## src/rtl/spike_pixel_encoder_if.sv

```systemverilog
// rtl/spike_pixel_encoder_if.sv - start/pixel request and spike/strobe response bundle for spike_pixel_encoder
interface spike_pixel_encoder_if #(
    parameter int NUM_PIX = 25,
    parameter int PIX_W   = 8
);
    logic                     start;
    logic [NUM_PIX*PIX_W-1:0] pixel_in;
    logic [NUM_PIX-1:0]       total_pixel;
    logic                     pulse;
    logic                     busy;
    logic                     done;

    modport master (
        output start, pixel_in,
        input  total_pixel, pulse, busy, done
    );

    modport slave (
        input  start, pixel_in,
        output total_pixel, pulse, busy, done
    );
endinterface

```

## src/rtl/spike_pixel_encoder.sv

```systemverilog
// rtl/spike_pixel_encoder.sv - rate-codes latched pixel intensities into per-timestep spike vectors
// ENC_STOCHASTIC_EN selects LFSR comparison encoding instead of the accumulator-carry encoding.
module spike_pixel_encoder #(
    parameter int NUM_PIX   = 25,
    parameter int PIX_W     = 8,
    parameter int NUM_STEPS = 16,
    parameter int STEP_CLKS = 4
) (
    input  logic                  clk,
    input  logic                  reset,
    spike_pixel_encoder_if.slave  bus
);
    localparam int CW = (STEP_CLKS > 1) ? $clog2(STEP_CLKS) : 1;
    localparam int SW = $clog2(NUM_STEPS + 1);
    localparam int VW = NUM_PIX * PIX_W;
    localparam logic [CW-1:0] CNT_MAX   = CW'(STEP_CLKS - 1);
    localparam logic [SW-1:0] STEP_LAST = SW'(NUM_STEPS);

    typedef enum logic [1:0] {S_IDLE, S_RUN, S_DONE} state_t;

    state_t         state_q, state_d;
    logic [CW-1:0]  clk_cnt_q, clk_cnt_d;
    logic [SW-1:0]  step_cnt_q, step_cnt_d;
    logic [VW-1:0]  pix_q, pix_d;
    logic [NUM_PIX-1:0] total_pixel_q, total_pixel_d;
    logic [NUM_PIX-1:0] spike_w;
    logic           pulse_q, pulse_d;

`ifdef ENC_STOCHASTIC_EN
    localparam logic [15:0] LFSR_SEED = 16'hACE1;
    logic [15:0] lfsr_q, lfsr_d, lfsr_next;

    assign lfsr_next = {lfsr_q[0] ^ lfsr_q[2] ^ lfsr_q[3] ^ lfsr_q[5], lfsr_q[15:1]};

    // Each lane compares against its own rotation of the shared LFSR word.
    for (genvar i = 0; i < NUM_PIX; i++) begin : g_lane
        localparam int R = i % 16;
        logic [15:0] rot;
        if (R == 0) begin : g_norot
            assign rot = lfsr_q;
        end else begin : g_rot
            assign rot = {lfsr_q[15-R:0], lfsr_q[15:16-R]};
        end
        assign spike_w[i] = pix_q[i*PIX_W +: PIX_W] > rot[PIX_W-1:0];
    end
`else
    logic [VW-1:0] acc_q, acc_d, acc_next;

    // The carry out of each lane's wrapping accumulator is that lane's spike.
    for (genvar i = 0; i < NUM_PIX; i++) begin : g_lane
        logic [PIX_W:0] sum;
        assign sum = {1'b0, acc_q[i*PIX_W +: PIX_W]} + {1'b0, pix_q[i*PIX_W +: PIX_W]};
        assign acc_next[i*PIX_W +: PIX_W] = sum[PIX_W-1:0];
        assign spike_w[i] = sum[PIX_W];
    end
`endif

    always_comb begin
        state_d       = state_q;
        clk_cnt_d     = clk_cnt_q;
        step_cnt_d    = step_cnt_q;
        pix_d         = pix_q;
        total_pixel_d = total_pixel_q;
        pulse_d       = 1'b0;
`ifdef ENC_STOCHASTIC_EN
        lfsr_d        = lfsr_q;
`else
        acc_d         = acc_q;
`endif
        case (state_q)
            S_IDLE: begin
                if (bus.start) begin
                    pix_d      = bus.pixel_in;
                    clk_cnt_d  = '0;
                    step_cnt_d = '0;
                    state_d    = S_RUN;
`ifdef ENC_STOCHASTIC_EN
                    lfsr_d     = LFSR_SEED;
`else
                    acc_d      = '0;
`endif
                end
            end
            S_RUN: begin
                if (step_cnt_q == STEP_LAST) begin
                    state_d       = S_DONE;
                    total_pixel_d = '0;
                    clk_cnt_d     = '0;
                end else begin
                    clk_cnt_d = (clk_cnt_q == CNT_MAX) ? '0 : clk_cnt_q + CW'(1);
                    if (clk_cnt_q == CNT_MAX) begin
                        total_pixel_d = spike_w;
                        pulse_d       = 1'b1;
                        step_cnt_d    = step_cnt_q + SW'(1);
`ifdef ENC_STOCHASTIC_EN
                        lfsr_d        = lfsr_next;
`else
                        acc_d         = acc_next;
`endif
                    end
                end
            end
            S_DONE: begin
                state_d = S_IDLE;
            end
            default: begin
                state_d = S_IDLE;
            end
        endcase
    end

    always_ff @(posedge clk) begin
        if (reset) begin
            state_q       <= S_IDLE;
            clk_cnt_q     <= '0;
            step_cnt_q    <= '0;
            pix_q         <= '0;
            total_pixel_q <= '0;
            pulse_q       <= 1'b0;
`ifdef ENC_STOCHASTIC_EN
            lfsr_q        <= LFSR_SEED;
`else
            acc_q         <= '0;
`endif
        end else begin
            state_q       <= state_d;
            clk_cnt_q     <= clk_cnt_d;
            step_cnt_q    <= step_cnt_d;
            pix_q         <= pix_d;
            total_pixel_q <= total_pixel_d;
            pulse_q       <= pulse_d;
`ifdef ENC_STOCHASTIC_EN
            lfsr_q        <= lfsr_d;
`else
            acc_q         <= acc_d;
`endif
        end
    end

    assign bus.total_pixel = total_pixel_q;
    assign bus.pulse       = pulse_q;
    assign bus.busy        = (state_q == S_RUN);
    assign bus.done        = (state_q == S_DONE);
endmodule

```

## src/flat_wrapper.sv

```systemverilog
// flat-port wrapper written by rule: the top's interface ports become plain ports
module spike_pixel_encoder_flat 
#(
    parameter int NUM_PIX   = 25,
    parameter int PIX_W     = 8,
    parameter int NUM_STEPS = 16,
    parameter int STEP_CLKS = 4
)
  (clk, reset, bus_start, bus_pixel_in, bus_total_pixel, bus_pulse, bus_busy, bus_done);
  spike_pixel_encoder_if #(.NUM_PIX(NUM_PIX), .PIX_W(PIX_W)) bus_i ();
  input  logic clk;
  input  logic reset;
  input wire logic [$bits(bus_i.start)-1:0] bus_start;
  input wire logic [$bits(bus_i.pixel_in)-1:0] bus_pixel_in;
  output wire logic [$bits(bus_i.total_pixel)-1:0] bus_total_pixel;
  output wire logic [$bits(bus_i.pulse)-1:0] bus_pulse;
  output wire logic [$bits(bus_i.busy)-1:0] bus_busy;
  output wire logic [$bits(bus_i.done)-1:0] bus_done;
  assign bus_i.start = bus_start;
  assign bus_i.pixel_in = bus_pixel_in;
  assign bus_total_pixel = bus_i.total_pixel;
  assign bus_pulse = bus_i.pulse;
  assign bus_busy = bus_i.busy;
  assign bus_done = bus_i.done;
  spike_pixel_encoder #(.NUM_PIX(NUM_PIX), .PIX_W(PIX_W), .NUM_STEPS(NUM_STEPS), .STEP_CLKS(STEP_CLKS)) u_core (.clk(clk), .reset(reset), .bus(bus_i));
endmodule
```

## config.mk

```make
export PLATFORM = ihp-sg13g2
export DESIGN_NAME = spike_pixel_encoder_flat
export DESIGN_NICKNAME = d
export VERILOG_FILES = /design/src/rtl/spike_pixel_encoder_if.sv /design/src/rtl/spike_pixel_encoder.sv /design/src/flat_wrapper.sv
export SDC_FILE = /design/constraint.sdc
export NUM_CORES = 1
export LEC_CHECK = 0
export BUFFER_PORTS_ARGS = -buffer_cell sg13g2_buf_1
export CORE_MARGIN = 35
export CORE_UTILIZATION = 66
export CTS_CLUSTER_DIAMETER = 80
export DETAILED_ROUTE_END_ITERATION = 7
export GPL_ROUTABILITY_DRIVEN = 1
export GPL_TIMING_DRIVEN = 0
export PLACE_DENSITY_LB_ADDON = 0.12
export SLEW_MARGIN = 20
export SYNTH_ARGS = -nofsm -noshare
export SYNTH_HDL_FRONTEND = slang
export SYNTH_SLANG_ARGS = --single-unit
export TNS_END_PERCENT = 30
```

## constraint.sdc

```tcl
create_clock -name clk -period 2.35 [get_ports clk]
set_input_delay 0.3525 -clock clk [delete_from_list [all_inputs] [get_ports clk]]
set_output_delay 0.3525 -clock clk [all_outputs]
set_load 0.02 [all_outputs]
```

==> results.rst, run 1 <==
.. list-table::
   :header-rows: 1

   * - Metric
     - Value
   * - Status
     - complete, no violations
   * - Number of port buffers
     - 229
   * - Area delta synth->final
     - 17.4%
   * - Path depth of the worst reg2reg path
     - 14
   * - Row Count
     - 72
   * - Slew HR
     - 82.9%
   * - Global placement routability congestion
     - 0.525
   * - Die Area
     - 0.119 mm^2
   * - Post-synth cell types
     - 36
   * - Average routed wire per standard cell
     - 28.7 um
   * - Fraction of layout instances using a drive strength above 1
     - 5.32%
   * - Antenna violations before repair
     - 0
   * - DR pass1 iterations
     - 5
   * - Clock Tree Root
     - buf_8
   * - RSZ-0062 raised after global routing
     - no
   * - Min Clock Period, post-route
     - 2.22 ns
   * - TritonCTS buffer count
     - 64
   * - Sw frac
     - 17.9%
   * - List of most frequent post-synthesis cells
     - 672 x nand2_1, 435 x dfrbpq_1, 375 x a21oi_1
   * - Flops & latches, synth
     - 435
   * - Diodes inserted
     - 0
   * - Gr ovfl total
     - 0
   * - Tap cells
     - 0
   * - Yosys warns
     - 1
   * - Critical path type
     - reg -> reg
   * - Standard cell with the maximum stage delay on the critical path
     - buf_1
   * - Final HPWL from detailed placement
     - 101000 um
   * - Number of nets in the layout
     - 4634
   * - Fmax achieved
     - 451 MHz
   * - Library cell occupying the most area in the post-synthesis netlist
     - dfrbpq_1
   * - Critical path, cell by cell
     - buf_8, nor4_2, a21o_1, buf_4, nor2_2, buf_8, nand2_2, buf_8, buf_8, buf_1, buf_2, buf_1, o21ai_1, a21o_1
   * - Max-slew violation total from the final report
     - 0
   * - Most frequent cell after synthesis
     - nand2_1
   * - Vert. Die Dim
     - 345 um
   * - Number of nets with antenna violations after routing
     - 0
   * - Area share of the leading cell type in the synthesized netlist
     - 42.6%
   * - Top flip-flop cell by instance count after synthesis
     - dfrbpq_1
   * - RR Endpoint
     - u_core.acc_q[180]$_SDFFE_PP0P_
   * - Min-delay src
     - bus_pixel_in[146]
   * - Combinational fraction of design power
     - 7.4%
   * - Cells after Synth
     - 3552
   * - Number of ports placed on the die boundary
     - 231
   * - Beginning of the worst register-to-register path
     - u_core.step_cnt_q[0]$_SDFFE_PP0P_
   * - Slew @ Worst Pin
     - 0.429 ns
   * - Power density over the cells
     - 300 mW/mm^2
   * - Worst-case vdd ir drop
     - 7.99 mV
   * - Vias per cell
     - 6.11
   * - Final worst path period share
     - 94.4%
   * - Insertion delay of the later-clocked pin in the worst-skew pair
     - 0.36 ns
   * - Pin count of the biggest net entering global routing
     - 11
   * - Power share of the sequential group
     - 58.8%
   * - Number of max-fanout violations in the final report
     - 0
   * - Cell-internal power
     - 14.4 mW
   * - Finished layout cell area
     - 0.0587 mm^2
   * - Netlist Area Pre-Place
     - 0.0500 mm^2
   * - Number of hold violations in the final report
     - 0
   * - Proportion of power drawn by the clock network
     - 33.8%
   * - Clock slew at the register clock pins of the worst setup and hold paths
     - 0.03 ns
   * - Hold Crit Class
     - in -> reg
   * - Mean instance size in the synthesized netlist
     - 14.1 um^2
   * - Arrival time of data at the critical path endpoint
     - 2.46 ns
   * - Post-synthesis sequential area ratio
     - 42.6%
   * - Worst-case setup slack after placement
     - -0.649 ns
   * - Critical-path maximum fanout
     - 8
   * - Drt initial violations
     - 1843
   * - CP max stage delay
     - 0.37 ns
   * - Setup Viol. Count Final
     - 0
   * - Effective utilization at floorplan
     - 66.8%
   * - Vias in the first global route
     - 25264
   * - Endpoint with the worst hold slack
     - u_core.pix_q[146]$_SDFFE_PP0P_
   * - Area contributors post-synth
     - dfrbpq_1 43%, nand2_1 9.8%, a21oi_1 6.8%
   * - Clock tree from TritonCTS
     - built
   * - CTS sink count
     - 435
   * - Worst R2R Setup Slack
     - 0.13 ns
   * - Number of instances on the worst hold path
     - 3
   * - Tot GR Track Use
     - 13.6%
   * - Instance area after placement
     - 0.0559 mm^2
   * - Standby leakage power
     - 1320 nW
   * - Via count
     - 27088
   * - Number of buffers added to fix hold violations after cts
     - 0
   * - Standard cell core area
     - 0.0749 mm^2
   * - Number of maximum-capacitance violations
     - 0
   * - DRC viols
     - 0
   * - Reported net switching power
     - 3.16 mW
   * - Kind of end point of the critical path
     - flip-flop
   * - Bufs on Longest Clock Path
     - 3
   * - Max Clock Skew
     - 0.0111 ns
   * - First-pass GRT wire length
     - 186000 um
   * - H-tree lvl count
     - 3
   * - Die Width
     - 345 um
   * - CP Data Required Time
     - 2.59 ns
   * - Setup slack after layout
     - 0.132 ns
   * - Most frequent CP cell
     - buf_8
   * - Detailed Route WL
     - 127000 um
   * - Crit start category
     - flip-flop
-- layout by cell type (no fill, tap or decap), types with 3 or more instances in the layout --
master	n
and3_1	34
a22oi_1	55
mux2_1	17
buf_16	59
xor2_1	91
xnor2_1	71
and2_1	67
buf_4	37
or3_1	12
or4_1	15
nand4_1	74
a21oi_1	375
buf_1	669
inv_1	128
nor3_1	119
a221oi_1	59
nand3_1	98
tiehi	435
buf_8	31
nor2b_1	5
nand2_1	672
nand2b_1	9
nor4_1	3
o21ai_1	209
buf_2	71
nor2_1	329
a21o_1	121
dfrbpq_1	435
nand3b_1	50
a21oi_2	30
or2_1	44
-- worst max-delay path by stage --
stage                     slack, ns                              to                         startpoint
after global routing          0.007   u_core.acc_q[28]$_SDFFE_PP0P_     u_core.state_q[0]$_SDFFE_PP0P_
after detailed placement      -0.65  u_core.acc_q[108]$_SDFFE_PP0P_                              reset
after global placement         0.52  u_core.acc_q[128]$_SDFFE_PP0P_                              reset
final                          0.13  u_core.acc_q[180]$_SDFFE_PP0P_  u_core.step_cnt_q[0]$_SDFFE_PP0P_
after floorplan                0.90  u_core.acc_q[174]$_SDFFE_PP0P_  u_core.step_cnt_q[0]$_SDFFE_PP0P_
after CTS                      0.02  u_core.acc_q[143]$_SDFFE_PP0P_     u_core.state_q[0]$_SDFFE_PP0P_
-- power by group through the flow --
stage | Combinational, mW | Sequential, mW | Clock, mW
6_report | 1.30 | 10.4 | 5.95
2_1_floorplan | 0.783 | 10.4 | 0
3_5_place_dp | 1.25 | 10.4 | 0
5_1_grt | 1.44 | 10.4 | 6.15
4_1_cts | 1.26 | 10.4 | 5.92
3_3_place_gp | 1.14 | 10.4 | 0
-- routing by layer --
layer / global-route usage, % / share of wire (%) / wire length, um / vias to the layer above
Metal5: 0.0547 / 0.35 / 447 / -
Metal4: 1.13 / 8.1 / 10400 / 42
Metal3: 22.0 / 44 / 56500 / 1253
Metal2: 32.2 / 47 / 59900 / 12272
Metal1: - / - / - / 13521
-- critical path, delay by kind of cell, from the launching register on --
kind            cells  cell delay (ns)
flops               1             0.18
compound gates      3             0.45
buf+inv             8             1.22
simple gates        3             0.25
-- state kept, by name, indices dropped and copies added, names as in the netlist --
| name | count |
|---|---|
| u_core.clk_cnt_q | 2 |
| u_core.bus.pulse | 1 |
| u_core.pix_q | 200 |
| u_core.state_q | 2 |
| u_core.bus.total_pixel | 25 |
| u_core.acc_q | 200 |
| u_core.step_cnt_q | 5 |
-- cell type report --
class                   count  area, um^2
plain buffers             422        3870
fillers                  3340       16100
flip-flops and latches    435       21300
multi-input cells        2565       24100
repair buffers            379        2790
clock inverters             1        7.26
clock buffers              66        2780
inverters                 129         715
tie cells                 435        3160
-- cells by family after synthesis --
logic type | Yosys count | share of synthesized area [%]
compound gates | 849 | 17.4
xor+xnor | 162 | 4.70
buf+inv | 551 | 9.18
flops | 435 | 42.6
mux | 17 | 0.617
other cells | 1 | 0.0145
simple gates | 1537 | 25.4
-- through the flow --
step / instances / hold WS [ns] / power [mW] / TNS (ns) / utilization [%]
final: 4432 / 0.159 / 17.6 / 0 / 78.5
after global routing: 4432 / 0.110 / 18.0 / 0 / 78.5
after CTS: 4431 / 0.122 / 17.5 / 0 / 78.4
after detailed placement: 4364 / 0.288 / 11.7 / -39.83 / 74.7
after global placement: 4215 / 0.273 / 11.6 / 0 / 73.2
after floorplan: 3986 / 0.271 / 11.2 / 0 / -
-- repair_timing --
item                       CTS  global route
setup buffers                0             0
setup endpoints to repair   93            62
pin swaps                    0             0
gates resized for setup     11             7
Note: power is estimated with default switching activity, not from simulation.
==> run 2, diff against run 1 <==
- ABC_AREA: unset -> 1
- CORE_UTILIZATION: 66 -> 64
- HOLD_SLACK_MARGIN: unset -> 0.06
- TNS_END_PERCENT: 30 -> unset
==> results.rst, run 2 <==
.. list-table::
   :header-rows: 1

   * - Metric
     - Value
   * - Number of buffers added to fix hold violations after cts
     - 0 (unchanged)
   * - CP Data Required Time
     - 2.58 ns (about the same)
   * - Area delta synth->final
     - 20.2%
   * - Beginning of the worst register-to-register path
     - u_core.state_q[1]$_SDFFE_PP0P_
   * - DRC viols
     - 0 (unchanged)
   * - Kind of end point of the critical path
     - flip-flop
   * - Number of nets in the layout
     - 3943 (-15%)
   * - Vias per cell
     - 5.93 (-2.9%)
   * - Diodes inserted
     - 0 (unchanged)
   * - Drt initial violations
     - 1599 (-13%)
   * - Crit start category
     - flip-flop
   * - Most frequent CP cell
     - nor2_2
   * - Library cell occupying the most area in the post-synthesis netlist
     - dfrbpq_1
   * - Number of port buffers
     - 229 (unchanged)
   * - Fraction of layout instances using a drive strength above 1
     - 8.05% (+2.7 points)
   * - Most frequent cell after synthesis
     - a21oi_1
   * - Standard cell core area
     - 0.0654 mm^2 (-13%)
   * - CP max stage delay
     - 0.35 ns (-0.02 ns)
   * - Via count
     - 22185 (-18%)
   * - Final worst path period share
     - 90.9% (-3.5 points)
   * - Final HPWL from detailed placement
     - 83500 um (-18%)
   * - Yosys warns
     - 1 (unchanged)
   * - Average routed wire per standard cell
     - 27.7 um (-3.5%)
   * - Max Clock Skew
     - 0.0111 ns (+0.0000482 ns)
   * - Worst R2R Setup Slack
     - 0.21 ns (+0.08 ns)
   * - Min Clock Period, post-route
     - 2.14 ns (-0.0830 ns)
   * - Cells after Synth
     - 2869 (-19%)
   * - Antenna violations before repair
     - 0 (unchanged)
   * - Clock slew at the register clock pins of the worst setup and hold paths
     - 0.03 ns (about the same)
   * - Tot GR Track Use
     - 12.2% (-1.3 points)
   * - Total negative slack for setup checks
     - 0 ns (unchanged)
   * - Worst-case vdd ir drop
     - 18.6 mV (+130%)
   * - Area contributors post-synth
     - dfrbpq_1 50%, a21oi_1 11%, o21ai_1 9.5%
   * - Area share of the leading cell type in the synthesized netlist
     - 49.8% (+7.2 points)
   * - Standard cell with the maximum stage delay on the critical path
     - buf_1
   * - Crit path capture
     - u_core.bus.total_pixel[21]$_SDFFE_PP0P_
   * - Leading cell types in the layout, fill and taps excluded
     - 507 x a21oi_1, 482 x nand2_1, 462 x buf_1
   * - Setup Viol. Count Final
     - 0 (unchanged)
   * - Slew HR
     - 84.4% (+1.5 points)
   * - Effective utilization at floorplan
     - 65.4% (-1.4 points)
   * - Max-slew violation total from the final report
     - 0 (unchanged)
   * - Die Width
     - 329 um (-4.8%)
   * - Bufs on Longest Clock Path
     - 3 (unchanged)
   * - Clock tree from TritonCTS
     - built
   * - Standby leakage power
     - 1180 nW (-11%)
   * - List of most frequent post-synthesis cells
     - 507 x a21oi_1, 482 x nand2_1, 446 x o21ai_1
   * - Number of max-fanout violations in the final report
     - 0 (unchanged)
   * - Start point of the critical path
     - u_core.state_q[1]$_SDFFE_PP0P_
   * - Insertion delay of the later-clocked pin in the worst-skew pair
     - 0.35 ns (about the same)
   * - Power density over the cells
     - 348 mW/mm^2 (+16%)
   * - DR pass1 iterations
     - 5 (unchanged)
   * - Post-synth cell types
     - 28 (-22%)
   * - Die Area
     - 0.108 mm^2 (-9.4%)
   * - Hold Crit Class
     - in -> reg
   * - Status
     - complete, no violations
   * - TritonCTS buffer count
     - 64 (unchanged)
   * - Most common cell after layout, fill and taps aside
     - a21oi_1
   * - H-tree lvl count
     - 3 (unchanged)
   * - Clock Tree Root
     - buf_8
   * - Path depth of the worst reg2reg path
     - 14 (unchanged)
   * - Netlist Area Pre-Place
     - 0.0428 mm^2 (-14%)
   * - Post-synthesis sequential area ratio
     - 49.8% (+7.2 points)
   * - First-pass GRT wire length
     - 155000 um (-17%)
   * - Tap cells
     - 0 (unchanged)
   * - Flops & latches, synth
     - 435 (unchanged)
   * - Number of maximum-capacitance violations
     - 0 (unchanged)
   * - Fraction of the core area covered by cells at the end of the flow
     - 78.7% (+0.19 points)
   * - RSZ-0062 raised after global routing
     - no
   * - Gr ovfl total
     - 0 (unchanged)
   * - RR Endpoint
     - u_core.bus.total_pixel[21]$_SDFFE_PP0P_
   * - Vias in the first global route
     - 21351 (-15%)
   * - Vert. Die Dim
     - 329 um (-4.8%)
   * - Row Count
     - 67 (-6.9%)
   * - Pin count of the biggest net entering global routing
     - 9 (-2)
   * - Mean instance size in the synthesized netlist
     - 14.9 um^2 (+5.9%)
   * - Arrival time of data at the critical path endpoint
     - 2.36 ns (-0.10 ns)
   * - Top flip-flop cell by instance count after synthesis
     - dfrbpq_1
   * - Number of ports placed on the die boundary
     - 231 (unchanged)
   * - Critical-path maximum fanout
     - 8 (unchanged)
   * - Fmax achieved
     - 468 MHz (+3.9%)
   * - Detailed Route WL
     - 104000 um (-19%)
   * - Number of hold violations in the final report
     - 0 (unchanged)
   * - Critical path type
     - reg -> reg
   * - CTS sink count
     - 435 (unchanged)
   * - Slew @ Worst Pin
     - 0.391 ns (-0.0378 ns)
   * - Global placement routability congestion
     - 0.537 (+2.3%)
   * - Critical path, cell by cell
     - buf_2, nor2_2, inv_2, nor2_2, inv_1, nor2_2, buf_16, buf_2, inv_4, nor2_2, buf_2, buf_1, nand2_1, nand2_1
   * - Number of nets with antenna violations after routing
     - 0 (unchanged)
-- run 2: cell count changes after synthesis, moves of 143 or more --
cell	change
o21ai_1	+237
buf_1	-210
nor2_1	-260
nand2_1	-190
inv_1	+143
nand2_2	+160
-- run 2: worst min-delay path by stage --
stage	depth (start not counted)	slack, ns	from	end
after floorplan	1	0.26	u_core.step_cnt_q[4]$_SDFFE_PP0P_	u_core.step_cnt_q[4]$_SDFFE_PP0P_
after global placement	1	0.28	u_core.step_cnt_q[4]$_SDFFE_PP0P_	u_core.step_cnt_q[4]$_SDFFE_PP0P_
after detailed placement	2	0.28	u_core.acc_q[32]$_SDFFE_PP0P_	u_core.acc_q[32]$_SDFFE_PP0P_
after CTS	3	0.13	bus_pixel_in[49]	u_core.pix_q[49]$_SDFFE_PP0P_
after global routing	3	0.12	bus_pixel_in[179]	u_core.pix_q[179]$_SDFFE_PP0P_
final	3	0.16	bus_pixel_in[20]	u_core.pix_q[20]$_SDFFE_PP0P_
-- run 2: worst max-delay path, delay by kind of cell, from the launching register on --
family / cells / cell delay (ns)
buffers and inverters: 8 / 1.19
AND/OR/NAND/NOR: 6 / 0.64
flip-flops: 1 / 0.17
-- run 2: timing repair --
| action | in CTS | in global routing |
|---|---|---|
| setup buffers | 0 | 0 |
| gates resized for setup | 2 | 2 |
| setup endpoints to repair | 24 | 7 |
-- run 2: cell type report --
cell class	count	area (um^2)
repair buffers	371	2700
flip-flops and latches	435	21300
plain buffers	154	1560
fillers	2791	14000
clock buffers	66	2800
multi-input cells	2005	18400
tie cells	435	3160
inverters	274	1500
-- run 2: stage by stage --
stage | setup slack, ns | power [mW] | hold slack (ns) | cells | cell area (um^2)
finish | 0.215 | 17.9 | 0.163 | 3740 | 51400
global route | 0.0226 | 18.3 | 0.119 | 3740 | 51400
CTS | 0.133 | 17.9 | 0.126 | 3740 | 51400
detailed placement | -0.127 | 12.0 | 0.284 | 3674 | 48600
global placement | 0.596 | 11.9 | 0.277 | 3532 | 47600
floorplan | 1.11 | 11.5 | 0.263 | 3303 | 45900
-- run 2: kinds of logic after synthesis --
logic type | after synthesis | share of synthesized area, %
xor gates and xnor gates | 161 | 5.46
AOI/OAI and AO/OA | 959 | 20.4
and+or+nand+nor | 885 | 17.2
other | 1 | 0.0170
buffers and inverters | 428 | 7.16
DFF | 435 | 49.8
-- run 2: power by group --
group	switching [mW]	internal, mW	total [mW]
registers	0.206	10.5	10.7
clock network	2.14	3.78	5.92
logic	0.894	0.440	1.33
total	3.24	14.7	17.9
-- run 2: per-layer routing --
metal	wire (um)	global-route usage [%]	up-vias
Metal1	-	-	11099
Metal2	53600	31.6	10090
Metal3	42700	18.1	988
Metal4	7250	0.605	8
Metal5	68	0	-
==> run 3, diff against run 2 <==
--- a/config.mk
+++ b/config.mk
@@ -13,5 +13,4 @@
 export DETAILED_ROUTE_END_ITERATION = 7
 export GPL_ROUTABILITY_DRIVEN = 1
-export GPL_TIMING_DRIVEN = 0
 export HOLD_SLACK_MARGIN = 0.06
 export PLACE_DENSITY_LB_ADDON = 0.12
==> constraint.sdc (replaced) <==
create_clock -name clk -period 2.35 [get_ports clk]
set_input_delay 0.3525 -clock clk [delete_from_list [all_inputs] [get_ports clk]]
set_output_delay 0.3525 -clock clk [all_outputs]
set_load 0.1 [all_outputs]
==> results.rst, run 3 (synthesis results as in run 2) <==
.. list-table::
   :header-rows: 1

   * - Metric
     - Value
   * - Fraction of the core area covered by cells at the end of the flow
     - 77.2% (-1.4 points)
   * - Max-slew violation total from the final report
     - 0 (unchanged)
   * - Crit start category
     - flip-flop
   * - Setup slack after layout
     - 0.481 ns (+0.266 ns)
   * - Min-delay src
     - bus_pixel_in[74]
   * - Number of nets with antenna violations after routing
     - 0 (unchanged)
   * - Number of max-fanout violations in the final report
     - 1 (+1)
   * - Die Width
     - 329 um (unchanged)
   * - Final worst path period share
     - 79.5% (-11 points)
   * - Critical path, cell by cell
     - nor2_1, nand4_1, inv_1, nor2_2, inv_1, nor2_2, nor2_2, buf_1, buf_1, buf_1, o21ai_1, nor2_1
   * - Standard cell with the maximum stage delay on the critical path
     - buf_1
   * - Effective utilization at floorplan
     - 65.4% (unchanged)
   * - Vias in the first global route
     - 20526 (-3.9%)
   * - Critical path type
     - reg -> reg
   * - Tap cells
     - 0 (unchanged)
   * - Number of ports placed on the die boundary
     - 231 (unchanged)
   * - Tot GR Track Use
     - 10.5% (-1.8 points)
   * - Critical-path maximum fanout
     - 8 (unchanged)
   * - Status
     - finished with violations
   * - Pin count of the biggest net entering global routing
     - 9 (unchanged)
   * - Max Clock Skew
     - 0.0103 ns (-0.000855 ns)
   * - Cells resized by post-CTS repair
     - 0 (-2)
   * - Clock slew at the register clock pins of the worst setup and hold paths
     - 0.03 ns (about the same)
   * - Die Area
     - 0.108 mm^2 (unchanged)
   * - Bufs on Longest Clock Path
     - 3 (unchanged)
   * - Worst Hold Slack
     - 0.160 ns (-0.00342 ns)
   * - Final-layout fill cell count
     - 2835 (+1.6%)
   * - Power density over the cells
     - 350 mW/mm^2 (+0.56%)
   * - Total negative slack for setup checks
     - 0 ns (unchanged)
   * - CP max stage delay
     - 0.24 ns (-0.11 ns)
   * - Antenna violations before repair
     - 0 (unchanged)
   * - H-tree lvl count
     - 3 (unchanged)
   * - Vias per cell
     - 5.71 (-3.8%)
   * - Start point of the critical path
     - u_core.step_cnt_q[0]$_SDFFE_PP0P_
   * - Setup Viol. Count Final
     - 0 (unchanged)
   * - Clock Tree Root
     - buf_8
   * - Row Count
     - 67 (unchanged)
   * - RSZ-0062 raised after global routing
     - no
   * - RR Endpoint
     - u_core.acc_q[32]$_SDFFE_PP0P_
   * - Number of nets in the layout
     - 3875 (-1.7%)
   * - Cell family with the largest share of critical-path delay
     - buffers and inverters
   * - CP Data Required Time
     - 2.57 ns (about the same)
   * - Arrival time of data at the critical path endpoint
     - 2.09 ns (-0.27 ns)
   * - Post-CTS Setup Bufs
     - 0 (unchanged)
   * - Insertion delay of the later-clocked pin in the worst-skew pair
     - 0.35 ns (about the same)
   * - CTS sink count
     - 435 (unchanged)
   * - Clock tree from TritonCTS
     - built
   * - Global placement routability congestion
     - 0.537 (about the same)
   * - Hold Crit Class
     - in -> reg
   * - Final Total Pwr
     - 17.7 mW (-1.3%)
   * - Vert. Die Dim
     - 329 um (unchanged)
   * - Standby leakage power
     - 1220 nW (+3.6%)
   * - Crit path capture
     - u_core.acc_q[32]$_SDFFE_PP0P_
   * - Slew @ Worst Pin
     - 0.500 ns (+0.108 ns)
   * - Final HPWL from detailed placement
     - 70000 um (-16%)
   * - Area delta synth->final
     - 18.0%
   * - Number of maximum-capacitance violations
     - 0 (unchanged)
   * - DRC viols
     - 0 (unchanged)
   * - Average routed wire per standard cell
     - 24.1 um (-13%)
   * - Path depth of the worst reg2reg path
     - 12 (-2)
   * - First-pass GRT wire length
     - 137000 um (-11%)
   * - Number of gates on the worst path with buffers counted
     - 12 (-2)
   * - Worst-case vdd ir drop
     - 8.69 mV (-53%)
   * - Number of hold violations in the final report
     - 0 (unchanged)
   * - Kind of end point of the critical path
     - flip-flop
   * - Leading cell types in the layout, fill and taps excluded
     - 507 x a21oi_1, 482 x nand2_1, 450 x buf_1
   * - Via count
     - 20981 (-5.4%)
   * - Worst-case setup slack after placement
     - 0.364 ns (+0.491 ns)
   * - Drt initial violations
     - 1160 (-27%)
   * - DR pass1 iterations
     - 5 (unchanged)
   * - Number of port buffers
     - 230 (+0.44%)
   * - TritonCTS buffer count
     - 64 (unchanged)
   * - Failing checks
     - fanout limit
   * - Detailed Route WL
     - 88400 um (-15%)
   * - Slew HR
     - 80.1% (-4.3 points)
   * - Fraction of layout instances using a drive strength above 1
     - 6.70% (-1.4 points)
   * - Number of buffers added to fix hold violations after cts
     - 0 (unchanged)
   * - Fmax achieved
     - 535 MHz (+14%)
   * - Most common cell after layout, fill and taps aside
     - a21oi_1
   * - Gr ovfl total
     - 0 (unchanged)
   * - Worst R2R Setup Slack
     - 0.48 ns (+0.27 ns)
   * - Standard cell core area
     - 0.0654 mm^2 (unchanged)
   * - Min Clock Period, post-route
     - 1.87 ns (-0.266 ns)
   * - Beginning of the worst register-to-register path
     - u_core.step_cnt_q[0]$_SDFFE_PP0P_
   * - Buffer and inverter count on the worst path
     - 5 (-3)
## run 3: changes by cell type in the layout (fill, tap and decap cells not counted)
| cell | before | now |
|---|---|---|
| buf_4 | 26 | 1 |
| buf_2 | 25 | 6 |
| buf_1 | 462 | 450 |
| buf_8 | 20 | 10 |
| antennanp | 0 | 2 |
| buf_16 | 58 | 56 |
| inv_2 | 2 | 3 |
## run 3: layout make-up
class	count	area, um^2	share of cell area (%)
Clock inverter	1	7.26	0.0144
Tie cell	435	3160	6.25
Inverter	274	1500	2.97
Clock buffer	66	2780	5.50
Timing Repair Buffer	457	3330	6.60
Antenna cell	2	10.9	0.0216
Sequential cell	435	21300	42.2
Multi-Input combinational cell	2005	18400	36.5
## run 3: worst min path at each step
stage                     depth (start not counted)                                end  slack, ns
final                                             3      u_core.pix_q[74]$_SDFFE_PP0P_       0.16
after global routing                              3      u_core.pix_q[44]$_SDFFE_PP0P_       0.10
after CTS                                         3      u_core.pix_q[44]$_SDFFE_PP0P_       0.12
after detailed placement                          2     u_core.acc_q[168]$_SDFFE_PP0P_       0.28
after global placement                            2      u_core.acc_q[80]$_SDFFE_PP0P_       0.28
after floorplan                                   1  u_core.step_cnt_q[4]$_SDFFE_PP0P_       0.26
## run 3: worst reg2reg max path, stage delays in order, from the launching register on
cell and delay, ns:
dfrbpq_1 0.20, nor2_1 0.10, nand4_1 0.16, inv_1 0.07
nor2_2 0.04, inv_1 0.05, nor2_2 0.08, nor2_2 0.18
buf_1 0.24, buf_1 0.24, buf_1 0.21, o21ai_1 0.09
nor2_1 0.08
## run 3: where the power goes
part | switching [mW] | total (mW) | internal, mW
combinational | 0.785 | 1.17 | 0.382
sequential | 0.218 | 10.7 | 10.5
clock | 2.10 | 5.85 | 3.75
## run 3: stage by stage
stage               std cells  cell area, um^2
finish                   3675            50500
floorplan                3303            45900
global route             3673            50500
CTS                      3673            50500
global placement         3606            47700
detailed placement       3606            47700
## run 3: routing by layer
layer,share of wire (%),track usage (%),up-vias,wire [um]
Metal2,55,27.2,9422,48700
Metal4,4.2,0.300,6,3690
Metal3,41,15.5,602,36100
Metal1,-,-,10951,-
Metal5,0.015,0,-,13
